**src/rtl/image_scatter_write_pkg.sv**
```systemverilog
// Shared definitions for the image scatter writer: config register map and FSM states.
package image_scatter_write_pkg;

    // Config register addresses
    localparam int unsigned CFG_IW_WIDTH  = 8;
    localparam int unsigned CFG_IW_HEIGHT = 9;
    localparam int unsigned CFG_IW_DEPTH  = 10;
    localparam int unsigned CFG_IW_BASE   = 11;
    localparam int unsigned CFG_IW_STRIDE = 12;

    typedef enum logic [1:0] {
        ST_IDLE = 2'd0,
        ST_RUN  = 2'd1,
        ST_DONE = 2'd2
    } state_t;

endpackage

```
**src/rtl/image_scatter_agu.sv**
```systemverilog
// Address generator for the scatter writer.
// Walks depth (innermost), column, then row; rows rotate across banks, and
// row_base advances by one image width each time the bank rotor wraps.
// Ports: load/init_base restart a job, step advances one beat, width/height/
// depth are zero-indexed counts, stride separates depth planes.
// addr/bank describe the current beat; last_c flags the final beat of the job.
module image_scatter_agu #(
    parameter int unsigned MEM_AWIDTH = 16,
    parameter int unsigned NB_BANKS   = 4,
    parameter int unsigned DIM_WIDTH  = 16,
    parameter int unsigned BANK_W     = 2
) (
    input  logic                  clk,
    input  logic                  rst,
    input  logic                  load,
    input  logic [MEM_AWIDTH-1:0] init_base,
    input  logic                  step,
    input  logic [DIM_WIDTH-1:0]  width,
    input  logic [DIM_WIDTH-1:0]  height,
    input  logic [DIM_WIDTH-1:0]  depth,
    input  logic [MEM_AWIDTH-1:0] stride,
    output logic [MEM_AWIDTH-1:0] addr,
    output logic [BANK_W-1:0]     bank,
    output logic                  last_c
);

    logic [DIM_WIDTH-1:0]  d_cnt;
    logic [DIM_WIDTH-1:0]  c_cnt;
    logic [DIM_WIDTH-1:0]  r_cnt;
    logic [MEM_AWIDTH-1:0] row_base;
    logic [MEM_AWIDTH-1:0] row_base_adv;
    logic                  bank_wrap;
    logic [BANK_W-1:0]     bank_nxt;

    assign bank_wrap    = (bank == BANK_W'(NB_BANKS - 1));
    assign bank_nxt     = bank_wrap ? '0 : bank + BANK_W'(1);
    assign row_base_adv = row_base + MEM_AWIDTH'(width) + MEM_AWIDTH'(1);
    assign last_c       = (d_cnt == depth) && (c_cnt == width) && (r_cnt == height);

    // Incremental address walk; acc doubles as the current beat address
    always_ff @(posedge clk or negedge rst) begin
        if (!rst) begin
            d_cnt    <= '0;
            c_cnt    <= '0;
            r_cnt    <= '0;
            bank     <= '0;
            row_base <= '0;
            addr     <= '0;
        end else if (load) begin
            d_cnt    <= '0;
            c_cnt    <= '0;
            r_cnt    <= '0;
            bank     <= '0;
            row_base <= init_base;
            addr     <= init_base;
        end else if (step) begin
            if (d_cnt != depth) begin
                d_cnt <= d_cnt + DIM_WIDTH'(1);
                addr  <= addr + stride;
            end else begin
                d_cnt <= '0;
                if (c_cnt != width) begin
                    c_cnt <= c_cnt + DIM_WIDTH'(1);
                    addr  <= row_base + MEM_AWIDTH'(c_cnt) + MEM_AWIDTH'(1);
                end else begin
                    c_cnt <= '0;
                    r_cnt <= r_cnt + DIM_WIDTH'(1);
                    bank  <= bank_nxt;
                    if (bank_wrap) begin
                        row_base <= row_base_adv;
                        addr     <= row_base_adv;
                    end else begin
                        addr     <= row_base;
                    end
                end
            end
        end
    end

endmodule

```
**src/rtl/image_scatter_write.sv**
```systemverilog
// Multi-bank image writer: scatters the image stream into NB_BANKS banks,
// rows interleaved across banks, depth words placed in stride-separated planes.
// Ports: cfg_* stage job geometry, next launches a job from the staged set,
// str_img_* is the input stream, wr_* is the shared registered bank write port,
// busy covers the job, done pulses once after the last write.
module image_scatter_write
    import image_scatter_write_pkg::*;
#(
    parameter int unsigned CFG_DWIDTH    = 32,
    parameter int unsigned CFG_AWIDTH    = 5,
    parameter int unsigned STR_IMG_WIDTH = 64,
    parameter int unsigned MEM_AWIDTH    = 16,
    parameter int unsigned NB_BANKS      = 4,
    parameter int unsigned DIM_WIDTH     = 16
) (
    input  logic                     clk,
    input  logic                     rst,
    input  logic [CFG_DWIDTH-1:0]    cfg_data,
    input  logic [CFG_AWIDTH-1:0]    cfg_addr,
    input  logic                     cfg_valid,
    input  logic                     next,
    input  logic [STR_IMG_WIDTH-1:0] str_img_bus,
    input  logic                     str_img_val,
    output logic                     str_img_rdy,
    output logic [NB_BANKS-1:0]      wr_val,
    output logic [MEM_AWIDTH-1:0]    wr_addr,
    output logic [STR_IMG_WIDTH-1:0] wr_data,
    output logic                     busy,
    output logic                     done
);

    localparam int unsigned BANK_W = (NB_BANKS > 1) ? $clog2(NB_BANKS) : 1;

    logic [DIM_WIDTH-1:0]  stg_width, stg_height, stg_depth;
    logic [MEM_AWIDTH-1:0] stg_base, stg_stride;
    logic [DIM_WIDTH-1:0]  act_width, act_height, act_depth;
    logic [MEM_AWIDTH-1:0] act_stride;

    state_t                state, state_nxt;
    logic                  load;
    logic                  beat;
    logic                  rdy_d, busy_d, done_d;
    logic [MEM_AWIDTH-1:0] agu_addr;
    logic [BANK_W-1:0]     agu_bank;
    logic                  agu_last_c;
    logic                  unused_cfg_bits;

    assign unused_cfg_bits = ^cfg_data;
    assign beat            = str_img_val & str_img_rdy;

    // Staging set: written at any time, only ever consumed by next job launch
    always_ff @(posedge clk or negedge rst) begin
        if (!rst) begin
            stg_width  <= '0;
            stg_height <= '0;
            stg_depth  <= '0;
            stg_base   <= '0;
            stg_stride <= '0;
        end else if (cfg_valid) begin
            case (cfg_addr)
                CFG_AWIDTH'(CFG_IW_WIDTH):  stg_width  <= cfg_data[DIM_WIDTH-1:0];
                CFG_AWIDTH'(CFG_IW_HEIGHT): stg_height <= cfg_data[DIM_WIDTH-1:0];
                CFG_AWIDTH'(CFG_IW_DEPTH):  stg_depth  <= cfg_data[DIM_WIDTH-1:0];
                CFG_AWIDTH'(CFG_IW_BASE):   stg_base   <= cfg_data[MEM_AWIDTH-1:0];
                CFG_AWIDTH'(CFG_IW_STRIDE): stg_stride <= cfg_data[MEM_AWIDTH-1:0];
                default: ;
            endcase
        end
    end

    // Active set: captured from staging at launch, frozen during the job
    always_ff @(posedge clk or negedge rst) begin
        if (!rst) begin
            act_width  <= '0;
            act_height <= '0;
            act_depth  <= '0;
            act_stride <= '0;
        end else if (load) begin
            act_width  <= stg_width;
            act_height <= stg_height;
            act_depth  <= stg_depth;
            act_stride <= stg_stride;
        end
    end

    // FSM state register
    always_ff @(posedge clk or negedge rst) begin
        if (!rst) state <= ST_IDLE;
        else      state <= state_nxt;
    end

    // FSM next state and next output values
    always_comb begin
        state_nxt = state;
        load      = 1'b0;
        case (state)
            ST_IDLE: begin
                if (next) begin
                    state_nxt = ST_RUN;
                    load      = 1'b1;
                end
            end
            ST_RUN:  if (beat && agu_last_c) state_nxt = ST_DONE;
            ST_DONE: state_nxt = ST_IDLE;
            default: state_nxt = ST_IDLE;
        endcase
        rdy_d  = (state_nxt == ST_RUN);
        // done trails the final write by one cycle, so busy is stretched over it
        busy_d = (state_nxt != ST_IDLE) || (state == ST_DONE);
        done_d = (state == ST_DONE);
    end

    // Registered control and write port
    always_ff @(posedge clk or negedge rst) begin
        if (!rst) begin
            str_img_rdy <= 1'b0;
            busy        <= 1'b0;
            done        <= 1'b0;
            wr_val      <= '0;
            wr_addr     <= '0;
            wr_data     <= '0;
        end else begin
            str_img_rdy <= rdy_d;
            busy        <= busy_d;
            done        <= done_d;
            if (beat) begin
                wr_val  <= NB_BANKS'(1) << agu_bank;
                wr_addr <= agu_addr;
                wr_data <= str_img_bus;
            end else begin
                wr_val  <= '0;
            end
        end
    end

    image_scatter_agu #(
        .MEM_AWIDTH (MEM_AWIDTH),
        .NB_BANKS   (NB_BANKS),
        .DIM_WIDTH  (DIM_WIDTH),
        .BANK_W     (BANK_W)
    ) u_agu (
        .clk       (clk),
        .rst       (rst),
        .load      (load),
        .init_base (stg_base),
        .step      (beat),
        .width     (act_width),
        .height    (act_height),
        .depth     (act_depth),
        .stride    (act_stride),
        .addr      (agu_addr),
        .bank      (agu_bank),
        .last_c    (agu_last_c)
    );

endmodule
```
**config.mk**
```make
export PLATFORM = asap7
export DESIGN_NAME = image_scatter_write
export DESIGN_NICKNAME = d
export VERILOG_FILES = /design/src/rtl/image_scatter_write_pkg.sv /design/src/rtl/image_scatter_agu.sv /design/src/rtl/image_scatter_write.sv
export SDC_FILE = /design/constraint.sdc
export NUM_CORES = 1
export LEC_CHECK = 0
export ABC_AREA = 1
export BUFFER_PORTS_ARGS = -buffer_cell BUFx3_ASAP7_75t_R
export CORE_ASPECT_RATIO = 0.6
export CORE_MARGIN = 1
export CORE_UTILIZATION = 55
export CORNER = TC
export CTS_BUF_LIST = BUFx16f_ASAP7_75t_R
export DETAILED_ROUTE_END_ITERATION = 7
export MAX_ROUTING_LAYER = M5
export PLACE_DENSITY = 0.83
export SYNTH_ARGS = -nofsm -noshare
export SYNTH_HDL_FRONTEND = slang
export SYNTH_SLANG_ARGS = --single-unit
```
**constraint.sdc**
```tcl
# times in ps, capacitances in fF
create_clock -name clk -period 890 [get_ports clk]
set_input_delay 89 -clock clk [delete_from_list [all_inputs] [get_ports clk]]
set_output_delay 89 -clock clk [all_outputs]
set_load 10 [all_outputs]
```
Word level (Yosys, flattened, before mapping):

Cells that the tools add are included.

* logic and storage cells: 94
* output and inout bits: 87
* input bits: 106
* register bits: 315

* shift operators: 1
* equality and inequality tests: 16
* add/sub/neg operators: 9
* reduce and logical (&&, ||, !) cells: 14
* bitwise logic cells: 1
* mux-type cells: 31

Operators with widths (number)
* 16-bit two-way mux: 20
* 16-bit by 1-bit adder with 16-bit output (second input constant): 5
* 16-bit adder: 3
* 16-bit == test: 3
* 16-bit inequality test: 2
* 5-bit by 4-bit == test with 1-bit output (second input constant): 5
* 2-bit two-way mux: 7
* 2-bit AND reduction: 6
* 2-bit by 1-bit == test with 1-bit output (second input constant): 2
* 2-bit == test (second input constant): 2
* 4-bit two-way mux: 1
* 2-bit inequality test (second input constant): 2
* 2-bit case mux with 2 select lines: 1
* 2-bit nonzero test: 2
* 1-bit by 2-bit << shifter with 4-bit output (first input constant): 1
* 1-bit logical AND: 3
* 3-bit AND reduction: 1
* 2-bit by 1-bit adder with 2-bit output (second input constant): 1
* 2-bit logical NOT: 1
* 1-bit two-way mux: 2
* 1-bit bitwise AND: 1
* 1-bit logical OR: 1

Depth between registers and ports, before layout:

Gate-level depths: netlist (run 1).

* depth in word-level cells: 8
* depth in mapped cells: 14
* gate-level depth less buffers: 13

By module:

A second synthesis (run 1) with hierarchy kept.

* cells, all modules: 2252
* area total of the unflattened synthesis: 295.843 um2

Modules (own cells, without submodules)
* image_scatter_write: seq. area each 87.947 um2, instances 1, area each 156.341 um2, cells each 1061
* image_scatter_agu: seq. area each 31.085 um2, instances 1, area each 139.501 um2, cells each 1191

Worst setup path after synthesis (run 1):

No wires, ideal clock.

* kind: flip-flop to flip-flop
* start point: register u_agu.row_base[1]
* end point: register u_agu.addr[10]
* path slack: 541.4 ps
* data required time: 866.8 ps
* clock period less this slack: 348.6 ps
* stages on the path, launching flop included: 14
* arrival time: 325.4 ps
* library setup time: 23.2 ps
* path through: DFFASRHQNx1 BUFx3 INVx1 FAx1 INVx1 NAND2x1 AOI21x1 AOI21x1 INVx1 AO21x1 XOR2x2 AOI21x1 AOI21x1 AOI21x1

* cells in the longest elaborated chain, start to end: 7
* elaborated cells between the ends (all ways): 9
* classes of those cells: 4 x add/sub; 5 x mux

RTL lines
* from (decl): line image_scatter_agu.sv:30 `logic [MEM_AWIDTH-1:0] row_base;`
* from (signal assigned): line image_scatter_agu.sv:54 `row_base <= init_base;`
* from (signal assigned): line image_scatter_agu.sv:70 `row_base <= row_base_adv;`
* 16-bit adder: line image_scatter_agu.sv:37 `assign row_base_adv = row_base + MEM_AWIDTH'(width) + MEM_AWIDTH'(1);`
* 16-bit by 1-bit adder with 16-bit output: line image_scatter_agu.sv:37
* 16-bit two-way mux: line image_scatter_agu.sv:69 `if (bank_wrap) begin`
* 16-bit two-way mux (*): line image_scatter_agu.sv:62 `if (c_cnt != width) begin`
* 16-bit two-way mux (*): line image_scatter_agu.sv:57 `if (d_cnt != depth) begin`
* 16-bit two-way mux (*): line image_scatter_agu.sv:56 `end else if (step) begin`
* 16-bit two-way mux (*): line image_scatter_agu.sv:49 `end else if (load) begin`
* to (signal assigned): line image_scatter_agu.sv:55 `addr <= init_base;`
* to (signal assigned): line image_scatter_agu.sv:59 `addr <= addr + stride;`
* to (signal assigned): line image_scatter_agu.sv:64 `addr <= row_base + MEM_AWIDTH'(c_cnt) + MEM_AWIDTH'(1);`
* to (decl): line image_scatter_agu.sv:22 `output logic [MEM_AWIDTH-1:0] addr,`

Every way passes the cells marked *; elsewhere a longest branch is shown, timed or not. The select of a mux whose other input is x is not followed.
A chain may end at the register's enable or synchronous reset.

Worst setup path after layout (run 1):

* start point: register state[0]
* end point: register u_agu.r_cnt[1]

* cells in the longest elaborated chain, start to end: 4
* elaborated cells between the ends (all ways): 7
* classes of those cells: 2 x eq/ne; 2 x mux; 3 x reduce/logical

RTL lines
* from (decl): line image_scatter_write.sv:39 `state_t state, state_nxt;`
* from (signal assigned): line image_scatter_write.sv:89 `else state <= state_nxt;`
* 2-bit logical NOT (*): line image_scatter_write.sv:96 `case (state)`
* 1-bit two-way mux (*): line image_scatter_write.sv:96
* 2-bit inequality test (no source line) / 2-bit nonzero test (equally long branches)
* 3-bit AND reduction (no source line)
* to (signal assigned): line image_scatter_agu.sv:67 `r_cnt <= r_cnt + DIM_WIDTH'(1);`
* to (decl): line image_scatter_agu.sv:29 `logic [DIM_WIDTH-1:0] r_cnt;`

Every way passes the cells marked *; elsewhere a longest branch is shown, timed or not.

==> impl_metrics.py, run 1 <==
metrics = {
    "sta": {
        "hold_violations": 0,
        "slew_violations": 100,
        "period_minus_slack_ps": 685.8,
        "min_period_over_period_pct": 77.06,
        "slew_headroom_pct": -65.24,
        "setup_violations": 0,
        "rsz0062_at_grt": "false",
        "fin_skew_ps": 8.530,
        "worst_slew_pin_slew_ps": 528.8,
        "setup_tns_ps": 0,
        "fmax_mhz": 1458,
        "hold_slack_ps": 26.26,
    },
    "worst_setup_path": {
        "end_kind": "flip-flop",
        "reg2regPathDepth": 8,
        "worst-path-max-fanout": 48,
        "required_ps": 946,
        "r2r_end": "u_agu.r_cnt[1]$_DFFE_PN0P_",
        "worst_path_largest_cell_delay_ps": 147,
        "slowest_stage": "NOR2x1",
        "r2r_slack_ps": 204,
        "worstSetupPathType": "flip-flop to flip-flop",
        "cp-start-kind": "flip-flop",
        "critPathLaunch": "state[0]$_DFF_PN0_",
        "r2r-start": "state[0]$_DFF_PN0_",
        "setup.worst_path.end": "u_agu.r_cnt[1]$_DFFE_PN0P_",
        "path_cells": "AND3x1, NOR2x1, INVx1, NAND2x2, NOR2x2, NAND2x2, AND2x4, NOR2x2",
        "critPathArrivalTime_ps": 742,
    },
    "clock_tree": {
        "cts.clk_slew.worst_paths_ps": 17,
        "clockBufferDepth": 3,
        "cts_buffers": 17,
        "cts_resized": 0,
        "root_buffer": "BUFx16f",
        "clk_latency_ps": 75,
        "cts-hold-fix-buffers": 0,
        "h-tree-depth": 1,
        "clock-sinks": 314,
        "postCtsSetupBuffers": 0,
        "cts_tree": "done",
    },
    "detailed_routing": {
        "topRoutingLayerUsed": "M5",
        "drcViolationCount": 0,
        "antenna_left": 0,
        "wl_m2_mm": 2.157,
        "drt_wl_total_mm": 6.050,
        "drtPass1Iterations": 6,
        "viasPerCell": 7.446,
        "dr_wl_m3_mm": 2.663,
        "vias": 19120,
        "drt_iter0_markers": 539,
        "m4_length_um": 983,
        "routedWlPerCell_um": 2.356,
    },
    "die": {
        "boundaryPins": 193,
        "die_x_um": 30.94,
        "row_count": 64,
        "dieArea_um2": 599.0,
        "initial_core_util_pct": 55.35,
        "fp.dieH_um": 19.36,
        "core-area_um2": 499.2,
    },
    "synthesis": {
        "syn_area_per_cell_um2": 0.1389,
        "syn_area_um2": 276.3,
        "synth_cells": 1990,
        "postSynth.topFlopCell": "DFFASRHQNx1",
        "synthAdderAreaFrac_pct": 0.4591,
        "yosys.cell_types.count": 45,
        "synth_area_leaders": "DFFASRHQNx1, NOR2x1, AO21x1",
        "synth_compound_area_share_pct": 20.66,
        "yosysTopAreaCellShare_pct": 43.08,
        "yosys.area.top_type": "DFFASRHQNx1",
        "synth_seq_cells": 314,
        "synth_simple_gate_area_share_pct": 21.46,
        "ys_warn_count": 1,
        "synth_comb_area_leader": "simple AND/OR/NAND/NOR gates",
        "yosysSeqAreaShare_pct": 43.08,
        "async_reset_ff_share_pct": 100.0,
        "synth_xor_area_share_pct": 6.970,
    },
    "global_route": {
        "gr-total-overflow": 0,
        "grt_pass1_vias": 16940,
        "grt_first_pass_wirelength_mm": 9.200,
        "track_usage_pct": 15.61,
        "grt_max_degree": 133,
    },
    "pwr": {
        "cellLeakagePower_nw": 241.3,
        "ir_drop_uv": 2094,
        "power_density_nw_per_um2": 3724,
    },
    "outcome": {
        "outcome": "finished, violations left",
        "violations": "slew limit",
    },
    "layout": {
        "drive_gt1_share_pct": 22.06,
        "largest-register": "wr_data",
        "finalNetCount": 2506,
        "syn_to_final_growth_pct": 11.65,
        "n_antenna_cell": 0,
        "largest_register_ffs": 64,
    },
    "worst_hold_path": {
        "hold_path_class": "input port to async pin",
    },
    "job": {
        "max-cap-violations": 0,
    },
    "place": {
        "place_hpwl_mm": 4.542,
        "port_buffers": 176,
        "gp_congestion": 0.6788,
    },
}
-- worst max-delay path, delay by kind of cell (launching register included) --
family / cells / cell delay [ps]
DFF: 1 / 72
and+or+nand+nor: 7 / 512
buffers and inverters: 1 / 55
-- cell families (layout without fill, tap and decap cells) --
| group | count (synthesis) | after routing |
|---|---|---|
| flops | 314 | 314 |
| compound gates | 540 | 540 |
| buf+inv | 356 | 460 |
| other cells | 1 | 314 |
| xor+xnor | 120 | 120 |
| fa+ha+maj | 8 | 8 |
| simple gates | 651 | 651 |
-- area by class of cell --
class                      instances  area [um2]
clock buffer                      17       5.453
clock inverter                    12       1.196
fill                            2446       190.7
inverter                         244       10.85
multi-input combinational       1319       136.9
sequential                       314       119.0
tap                              161       4.695
tie                              314       13.73
timing repair buffer             187       16.62
-- metal layers --
layer	track usage, %	vias to the layer above
M7	-	-
M6	-	0
M4	3.880	217
M5	2.167	0
M1	-	6878
M3	21.86	1586
M2	31.21	10440
-- report_power, final --
group | total [W] | internal, W | switching (W)
combinational | 0.000389 | 0.000175 | 0.000214
clock | 0.000291 | 0.000139 | 0.000152
sequential | 0.000469 | 0.000421 | 0.0000479
-- metrics by stage --
| stage | power (W) | utilization, % | setup WS (ps) | std cells | instance area, um2 |
|---|---|---|---|---|---|
| final | 0.001149 | 61.80 | 204.2 | 2568 | 308.5 |
| after detailed placement | 0.0008630 | 60.47 | 194.4 | 2539 | 301.9 |
| after global routing | 0.001180 | 61.80 | 182.1 | 2568 | 308.5 |
| after global placement | 0.0008564 | 60.47 | 202.4 | 2539 | 301.9 |
| after CTS | 0.001148 | 61.80 | 218.6 | 2568 | 308.5 |
| after floorplan | 0.0007892 | - | 541.4 | 2303 | 290.0 |
-- cells in the final DEF (no fill, tap or decap), types with 4 or more instances in the layout --
master / netlist / routed
OA211x2: 9 / 9
DFFASRHQNx1: 314 / 314
AO21x1: 221 / 221
AOI22x1: 4 / 4
AO21x2: 11 / 11
OR4x1: 11 / 11
XNOR2x2: 31 / 31
AOI21x1: 159 / 159
BUFx16f: 0 / 17
AND2x2: 116 / 116
BUFx3: 16 / 183
INVx2: 2 / 8
AND4x1: 7 / 7
NOR3x1: 8 / 8
OA21x2: 33 / 33
NAND2x2: 5 / 5
OAI22x1: 5 / 5
TIEHIx1: 1 / 314
NOR2x1: 259 / 259
NAND2x1: 121 / 121
AOI211x1: 12 / 12
XOR2x2: 88 / 88
AND3x1: 93 / 93
AND5x1: 5 / 5
INVx1: 239 / 239
MAJx2: 5 / 5
OAI21x1: 74 / 74
OR3x1: 7 / 7
NAND3x1: 12 / 12
-- how the worst min path moves through the flow --
stage	startpoint	endpoint
2_1_floorplan	act_depth[8]$_DFFE_PN0P_	act_depth[8]$_DFFE_PN0P_
3_3_place_gp	act_height[7]$_DFFE_PN0P_	act_height[7]$_DFFE_PN0P_
3_5_place_dp	act_depth[7]$_DFFE_PN0P_	act_depth[7]$_DFFE_PN0P_
4_1_cts	rst	wr_data[48]$_DFFE_PN0P_
5_1_grt	rst	wr_data[48]$_DFFE_PN0P_
6_report	rst	wr_data[48]$_DFFE_PN0P_
-- cells in the mapped netlist (7+ instances only) --
master	count
AND2x2	116
AND3x1	93
AND4x1	7
AO21x1	221
AO21x2	11
AOI211x1	12
AOI21x1	159
BUFx2	84
BUFx3	16
DFFASRHQNx1	314
INVx1	239
NAND2x1	121
NAND3x1	12
NOR2x1	259
NOR3x1	8
OA211x2	9
OA21x2	33
OAI21x1	74
OR3x1	7
OR4x1	11
XNOR2x2	31
XOR2x2	88
Note: power is estimated with default switching activity, not from simulation.
==> run 2: changes to the inputs <==
--- a/config.mk
+++ b/config.mk
@@ -5,16 +5,16 @@
 export SDC_FILE = /design/constraint.sdc
 export NUM_CORES = 1
 export LEC_CHECK = 0
-export ABC_AREA = 1
+export ABC_AREA = 0
 export BUFFER_PORTS_ARGS = -buffer_cell BUFx3_ASAP7_75t_R
 export CORE_ASPECT_RATIO = 0.6
 export CORE_MARGIN = 1
-export CORE_UTILIZATION = 55
+export CORE_UTILIZATION = 54
 export CORNER = TC
 export CTS_BUF_LIST = BUFx16f_ASAP7_75t_R
 export DETAILED_ROUTE_END_ITERATION = 7
 export MAX_ROUTING_LAYER = M5
-export PLACE_DENSITY = 0.83
+export PLACE_DENSITY = 0.85
 export SYNTH_ARGS = -nofsm -noshare
 export SYNTH_HDL_FRONTEND = slang
 export SYNTH_SLANG_ARGS = --single-unit
==> constraint.sdc (replaced) <==
# times in ps, capacitances in fF
create_clock -name clk -period 600 [get_ports clk]
set_input_delay 60 -clock clk [delete_from_list [all_inputs] [get_ports clk]]
set_output_delay 60 -clock clk [all_outputs]
set_load 10 [all_outputs]
==> impl_metrics.py, run 2 <==
metrics = {
    "synthesis": {
        "ys_top_cells_by_count": "DFFASRHQNx1, AO21x1, INVx1",
        "synth_area_leaders": "DFFASRHQNx1, XOR2x2, AO21x1",
        "postSynth.topFlopCell": "DFFASRHQNx1",
        "synth_cells": 1735,
        "syn_area_um2": 259.9,
        "async_reset_ff_share_pct": 100.0,
        "yosysSeqAreaShare_pct": 45.80,
        "yosys.area.top_type": "DFFASRHQNx1",
        "ys_warn_count": 1,
        "synth_most_common_cell": "DFFASRHQNx1",
        "synth_seq_cells": 314,
        "syn_area_per_cell_um2": 0.1498,
        "yosys.cell_types.count": 42,
        "yosysTopAreaCellShare_pct": 45.80,
    },
    "die": {
        "dieArea_um2": 576.0,
        "row_count": 62,
        "core-area_um2": 473.7,
        "die_x_um": 30.32,
        "fp.dieH_um": 18.99,
        "initial_core_util_pct": 54.87,
        "boundaryPins": 193,
    },
    "layout": {
        "largest_register_ffs": 64,
        "nFillCells": 2208,
        "drive_gt1_share_pct": 33.91,
        "finalNetCount": 2248,
        "largest-register": "wr_data",
        "finalInstanceArea_um2": 292.9,
        "final_cell_mix": "DFFASRHQNx1, TIEHIx1, BUFx3",
        "syn_to_final_growth_pct": 12.69,
        "n_antenna_cell": 0,
    },
    "global_route": {
        "grt_max_degree": 143,
        "gr-total-overflow": 0,
        "grt_pass1_vias": 15860,
        "track_usage_pct": 15.71,
        "grt_first_pass_wirelength_mm": 8.945,
    },
    "clock_tree": {
        "cts_resized": 0,
        "clockBufferDepth": 3,
        "root_buffer": "BUFx16f",
        "h-tree-depth": 1,
        "cts-hold-fix-buffers": 0,
        "postCtsSetupBuffers": 0,
        "clk_latency_ps": 75,
        "cts.clk_slew.worst_paths_ps": 18,
        "clock-sinks": 314,
        "cts_buffers": 17,
        "cts_tree": "done",
    },
    "detailed_routing": {
        "drt_iter0_markers": 552,
        "wl_m2_mm": 2.079,
        "dr_wl_m3_mm": 2.643,
        "routedWlPerCell_um": 2.565,
        "drcViolationCount": 0,
        "vias": 18210,
        "antenna_left": 0,
        "drt_wl_total_mm": 5.916,
        "m4_length_mm": 1.014,
        "drtPass1Iterations": 4,
        "viasPerCell": 7.895,
    },
    "sta": {
        "slew_violations": 0,
        "slew_headroom_pct": 8.247,
        "setup_violations": 0,
        "worst_slew_pin_slew_ps": 293.6,
        "min_period_over_period_pct": 88.70,
        "period_minus_slack_ps": 532.2,
        "fin_skew_ps": 9.096,
        "setup_ws_ps": 67.83,
        "rsz0062_at_grt": "false",
        "fmax_mhz": 1879,
        "hold_violations": 0,
        "setup_tns_ps": 0,
    },
    "place": {
        "place_area_um2": 286.3,
        "place_hpwl_mm": 4.311,
        "port_buffers": 176,
        "pre_cts_ws_ps": 80.15,
        "gp_congestion": 0.6733,
    },
    "worst_setup_path": {
        "critPathArrivalTime_ps": 584,
        "cp-start-kind": "flip-flop",
        "setup.worst_path.end": "u_agu.c_cnt[15]$_DFFE_PN0P_",
        "required_ps": 652,
        "worst-path-max-fanout": 12,
        "r2r_slack_ps": 68,
        "reg2regPathDepth": 9,
        "critPathLaunch": "u_agu.d_cnt[0]$_DFFE_PN0P_",
        "worstSetupPathType": "flip-flop to flip-flop",
        "r2r-start": "u_agu.d_cnt[0]$_DFFE_PN0P_",
        "end_kind": "flip-flop",
        "r2r_end": "u_agu.c_cnt[15]$_DFFE_PN0P_",
    },
    "pwr": {
        "p_sw_share_pct": 35.35,
        "switchingPower_w": 0.0006308,
        "power.total_w": 0.001784,
        "combPwrFrac_pct": 34.1,
        "ir_drop_uv": 2835,
        "cellLeakagePower_nw": 217.4,
        "power_density_nw_per_um2": 6092,
        "power.share.clock_pct": 24.2,
        "seqPwrFrac_pct": 41.7,
        "p_int_w": 0.001153,
    },
    "job": {
        "max-cap-violations": 0,
    },
    "worst_hold_path": {
        "hold_path_class": "input port to async pin",
    },
    "outcome": {
        "outcome": "finished, final reports clean",
    },
}
[run 2: cell types whose count changed in the layout (fill, tap and decap cells not counted), sizes merged, moves of 17 or more]
cell / delta
XNOR2: +24
NOR2: -210
INV: -104
AO21: -77
OA211: +17
OAI21: -44
OR3: +30
MAJ: +26
OR4: +21
OR2: +36
OA21: +72
AOI21: -93
[run 2: cell families (layout without fill, tap and decap cells)]
family	after synthesis	in the layout	share of synthesized area, %
DFF	314	314	45.80
AOI/OAI and AO/OA	448	448	18.98
and+or+nand+nor	521	521	17.97
adders and majority gates	34	34	1.801
other	1	314	0.01683
xor gates and xnor gates	155	155	9.564
buffers and inverters	262	364	5.868
[run 2: layer usage]
layer / global-route usage [%] / vias to the layer above / part of all wire, %
M7: - / - / 0
M6: - / 0 / 0
M5: 2.158 / 0 / 3.0
M4: 3.975 / 207 / 17
M3: 21.93 / 1629 / 45
M2: 31.62 / 10060 / 35
M1: - / 6309 / -
[run 2: worst min path at each step]
stage,slack (ps),end
after global placement,61,act_height[12]$_DFFE_PN0P_
final,8,wr_data[40]$_DFFE_PN0P_
after CTS,9,stg_depth[0]$_DFFE_PN0P_
after floorplan,39,act_depth[0]$_DFFE_PN0P_
after detailed placement,61,act_height[12]$_DFFE_PN0P_
after global routing,9,stg_depth[0]$_DFFE_PN0P_
[run 2: through the flow]
step           util (%)  instances  hold WS, ps
2_1_floorplan         -       2048        38.84
3_3_place_gp      60.44       2275        60.78
3_5_place_dp      60.44       2275        61.37
4_1_cts           61.82       2305        8.614
5_1_grt           61.84       2306        8.521
6_report          61.84       2306        7.674
[run 2: worst max-delay path, cell delays in order (launching register included)]
cell,delay (ps)
DFFASRHQNx1,87
XOR2x2,41
OR4x1,37
OR5x1,51
OR3x2,56
AND2x2,50
OR5x1,70
OR5x1,58
XOR2x2,37
AND2x2,19
[run 2: power by group through the flow]
stage / sequential, W / clock (W) / combinational, W
after floorplan: 0.000714 / 0 / 0.000529
after global placement: 0.000751 / 0 / 0.000594
after detailed placement: 0.000754 / 0 / 0.000602
after CTS: 0.000742 / 0.000431 / 0.000604
after global routing: 0.000748 / 0.000449 / 0.000628
final: 0.000744 / 0.000432 / 0.000608
[run 2: area by class of cell]
type | count | area [um2] | share of cell area (%)
Multi-Input combinational cell | 1158 | 125.6 | 42.88
Sequential cell | 314 | 119.0 | 40.64
Timing Repair Buffer | 196 | 17.39 | 5.939
Tie cell | 314 | 13.73 | 4.689
Inverter | 138 | 6.051 | 2.066
Clock buffer | 17 | 5.453 | 1.862
Tap cell | 156 | 4.549 | 1.553
Clock inverter | 13 | 1.094 | 0.3733
==> run 3: changes to the inputs <==
--- a/config.mk
+++ b/config.mk
@@ -13,7 +13,7 @@
 export CORNER = TC
 export CTS_BUF_LIST = BUFx16f_ASAP7_75t_R
 export DETAILED_ROUTE_END_ITERATION = 7
-export MAX_ROUTING_LAYER = M5
+export GPL_TIMING_DRIVEN = 0
 export PLACE_DENSITY = 0.85
 export SYNTH_ARGS = -nofsm -noshare
 export SYNTH_HDL_FRONTEND = slang
==> impl_metrics.py, run 3 (synthesized netlist as in run 2, its figures left out) <==
metrics = {
    "die": {
        "dieArea_um2": 576.0,
        "core-area_um2": 473.7,
        "boundaryPins": 193,
        "initial_core_util_pct": 54.87,
        "fp.dieH_um": 18.99,
        "die_x_um": 30.32,
        "row_count": 62,
    },
    "pwr": {
        "power.total_w": 0.001804,
        "cellLeakagePower_nw": 229.5,
        "ir_drop_uv": 2830,
        "power_density_nw_per_um2": 5984,
    },
    "sta": {
        "period_minus_slack_ps": 513.2,
        "slew_headroom_pct": -16.07,
        "setup_violations": 0,
        "fin_skew_ps": 10.22,
        "setup_ws_ps": 86.80,
        "slew_violations": 54,
        "fmax_mhz": 1949,
        "hold_slack_ps": 4.565,
        "worst_slew_pin_slew_ps": 371.4,
        "setup_tns_ps": 0,
        "min_period_over_period_pct": 85.53,
        "hold_violations": 0,
        "rsz0062_at_grt": "false",
    },
    "worst_setup_path": {
        "critPathArrivalTime_ps": 567,
        "cp-start-kind": "flip-flop",
        "slowest_stage": "DFFASRHQNx1",
        "critical_path.most_common_cell": "OR5x1",
        "r2r_slack_ps": 87,
        "worst_path_largest_cell_delay_ps": 85,
        "worst-path-max-fanout": 8,
        "reg2regPathDepth": 9,
        "end_kind": "flip-flop",
        "r2r-start": "u_agu.d_cnt[3]$_DFFE_PN0P_",
        "required_ps": 654,
        "worstSetupPathType": "flip-flop to flip-flop",
        "path_cells": "XOR2x2, OR4x1, OR5x1, OR3x2, AND2x2, OR5x1, OR5x1, XOR2x2, AND2x2",
        "r2r_end": "u_agu.c_cnt[15]$_DFFE_PN0P_",
    },
    "place": {
        "port_buffers": 175,
        "gp_congestion": 0.6181,
        "place_hpwl_mm": 4.883,
        "pre_cts_ws_ps": 109.2,
    },
    "layout": {
        "drive_gt1_share_pct": 37.01,
        "fin_util_pct": 63.65,
        "largest_register_ffs": 64,
        "largest-register": "wr_data",
        "finalNetCount": 2354,
        "n_antenna_cell": 0,
        "nFillCells": 2226,
        "final_cell_mix": "DFFASRHQNx1, TIEHIx1, BUFx3",
        "syn_to_final_growth_pct": 16.00,
    },
    "clock_tree": {
        "clockBufferDepth": 3,
        "clk_latency_ps": 78,
        "cts_tree": "done",
        "h-tree-depth": 1,
        "cts_buffers": 17,
        "clock-sinks": 314,
        "cts_resized": 0,
        "cts.clk_slew.worst_paths_ps": 26,
        "root_buffer": "BUFx16f",
    },
    "global_route": {
        "grt_max_degree": 114,
        "gr-total-overflow": 0,
        "track_usage_pct": 13.01,
        "grt_pass1_vias": 16630,
        "grt_first_pass_wirelength_mm": 9.508,
    },
    "outcome": {
        "outcome": "finished, violations left",
        "violations": "slew limit",
    },
    "worst_hold_path": {
        "hold_path_class": "input port to async pin",
    },
    "detailed_routing": {
        "drt_wl_total_mm": 6.319,
        "viasPerCell": 7.843,
        "vias": 18920,
        "drcViolationCount": 0,
        "antenna_left": 0,
        "drt_iter0_markers": 526,
        "drtPass1Iterations": 5,
        "routedWlPerCell_um": 2.620,
    },
    "job": {
        "max-cap-violations": 0,
    },
}
run 3: cell types whose count changed in the layout (fill, tap and decap cells not counted), moves of 2 or more:
cell | previous run | this run
BUFx24 | 0 | 2
BUFx2 | 1 | 122
BUFx3 | 192 | 174
INVx3 | 0 | 2
run 3: timing repair:
action                    4_1_cts  5_1_grt
hold endpoints to repair       51        0
setup buffers                   0        0
hold buffers                    1        0
run 3: critical path: cells and delay by family (launching register included):
kind	cells	cell delay (ps)
AND/OR/NAND/NOR	7	322
XOR/XNOR	2	76
flip-flops	1	85
run 3: layout make-up:
cell class                 instances  area [um2]  share of cell area, %
tie                              314       13.73                  4.555
timing repair buffer             178       16.37                  5.430
buffer                           124       9.215                  3.056
sequential                       314       119.0                  39.48
clock buffer                      17       5.453                  1.809
inverter                         138       6.036                  2.002
clock inverter                    13       1.531                 0.5077
multi-input combinational       1158       125.6                  41.65
tap                              156       4.549                  1.509
run 3: worst max path at each step:
stage                                      from                          end  slack (ps)
finish               u_agu.d_cnt[3]$_DFFE_PN0P_  u_agu.c_cnt[15]$_DFFE_PN0P_          87
global route         u_agu.d_cnt[3]$_DFFE_PN0P_  u_agu.c_cnt[15]$_DFFE_PN0P_          87
CTS                  u_agu.d_cnt[3]$_DFFE_PN0P_  u_agu.c_cnt[15]$_DFFE_PN0P_         101
detailed placement   u_agu.d_cnt[3]$_DFFE_PN0P_  u_agu.c_cnt[15]$_DFFE_PN0P_         109
global placement     u_agu.d_cnt[3]$_DFFE_PN0P_  u_agu.c_cnt[15]$_DFFE_PN0P_         111
floorplan           u_agu.d_cnt[11]$_DFFE_PN0P_  u_agu.c_cnt[15]$_DFFE_PN0P_         153
run 3: per-layer routing:
layer | GRT usage [%] | vias up | wire (um)
M1 | - | 6521 | -
M3 | 23.31 | 1826 | 2763
M7 | 0 | - | 0
M4 | 6.707 | 229 | 1245
M6 | 0.2446 | 0 | 13
M5 | 2.446 | 6 | 198
M2 | 32.10 | 10340 | 2096
run 3: where the power goes:
part	switching [W]	internal [W]
logic	0.000329	0.000319
registers	0.0000844	0.000637
clock network	0.000228	0.000207
total	0.000641	0.00116
run 3: per-stage QoR:
stage	std cells	instance area, um2
after CTS	2412	301.5
final	2412	301.5
after detailed placement	2381	294.5
after global routing	2412	301.5
after floorplan	2048	273.6
after global placement	2379	293.5
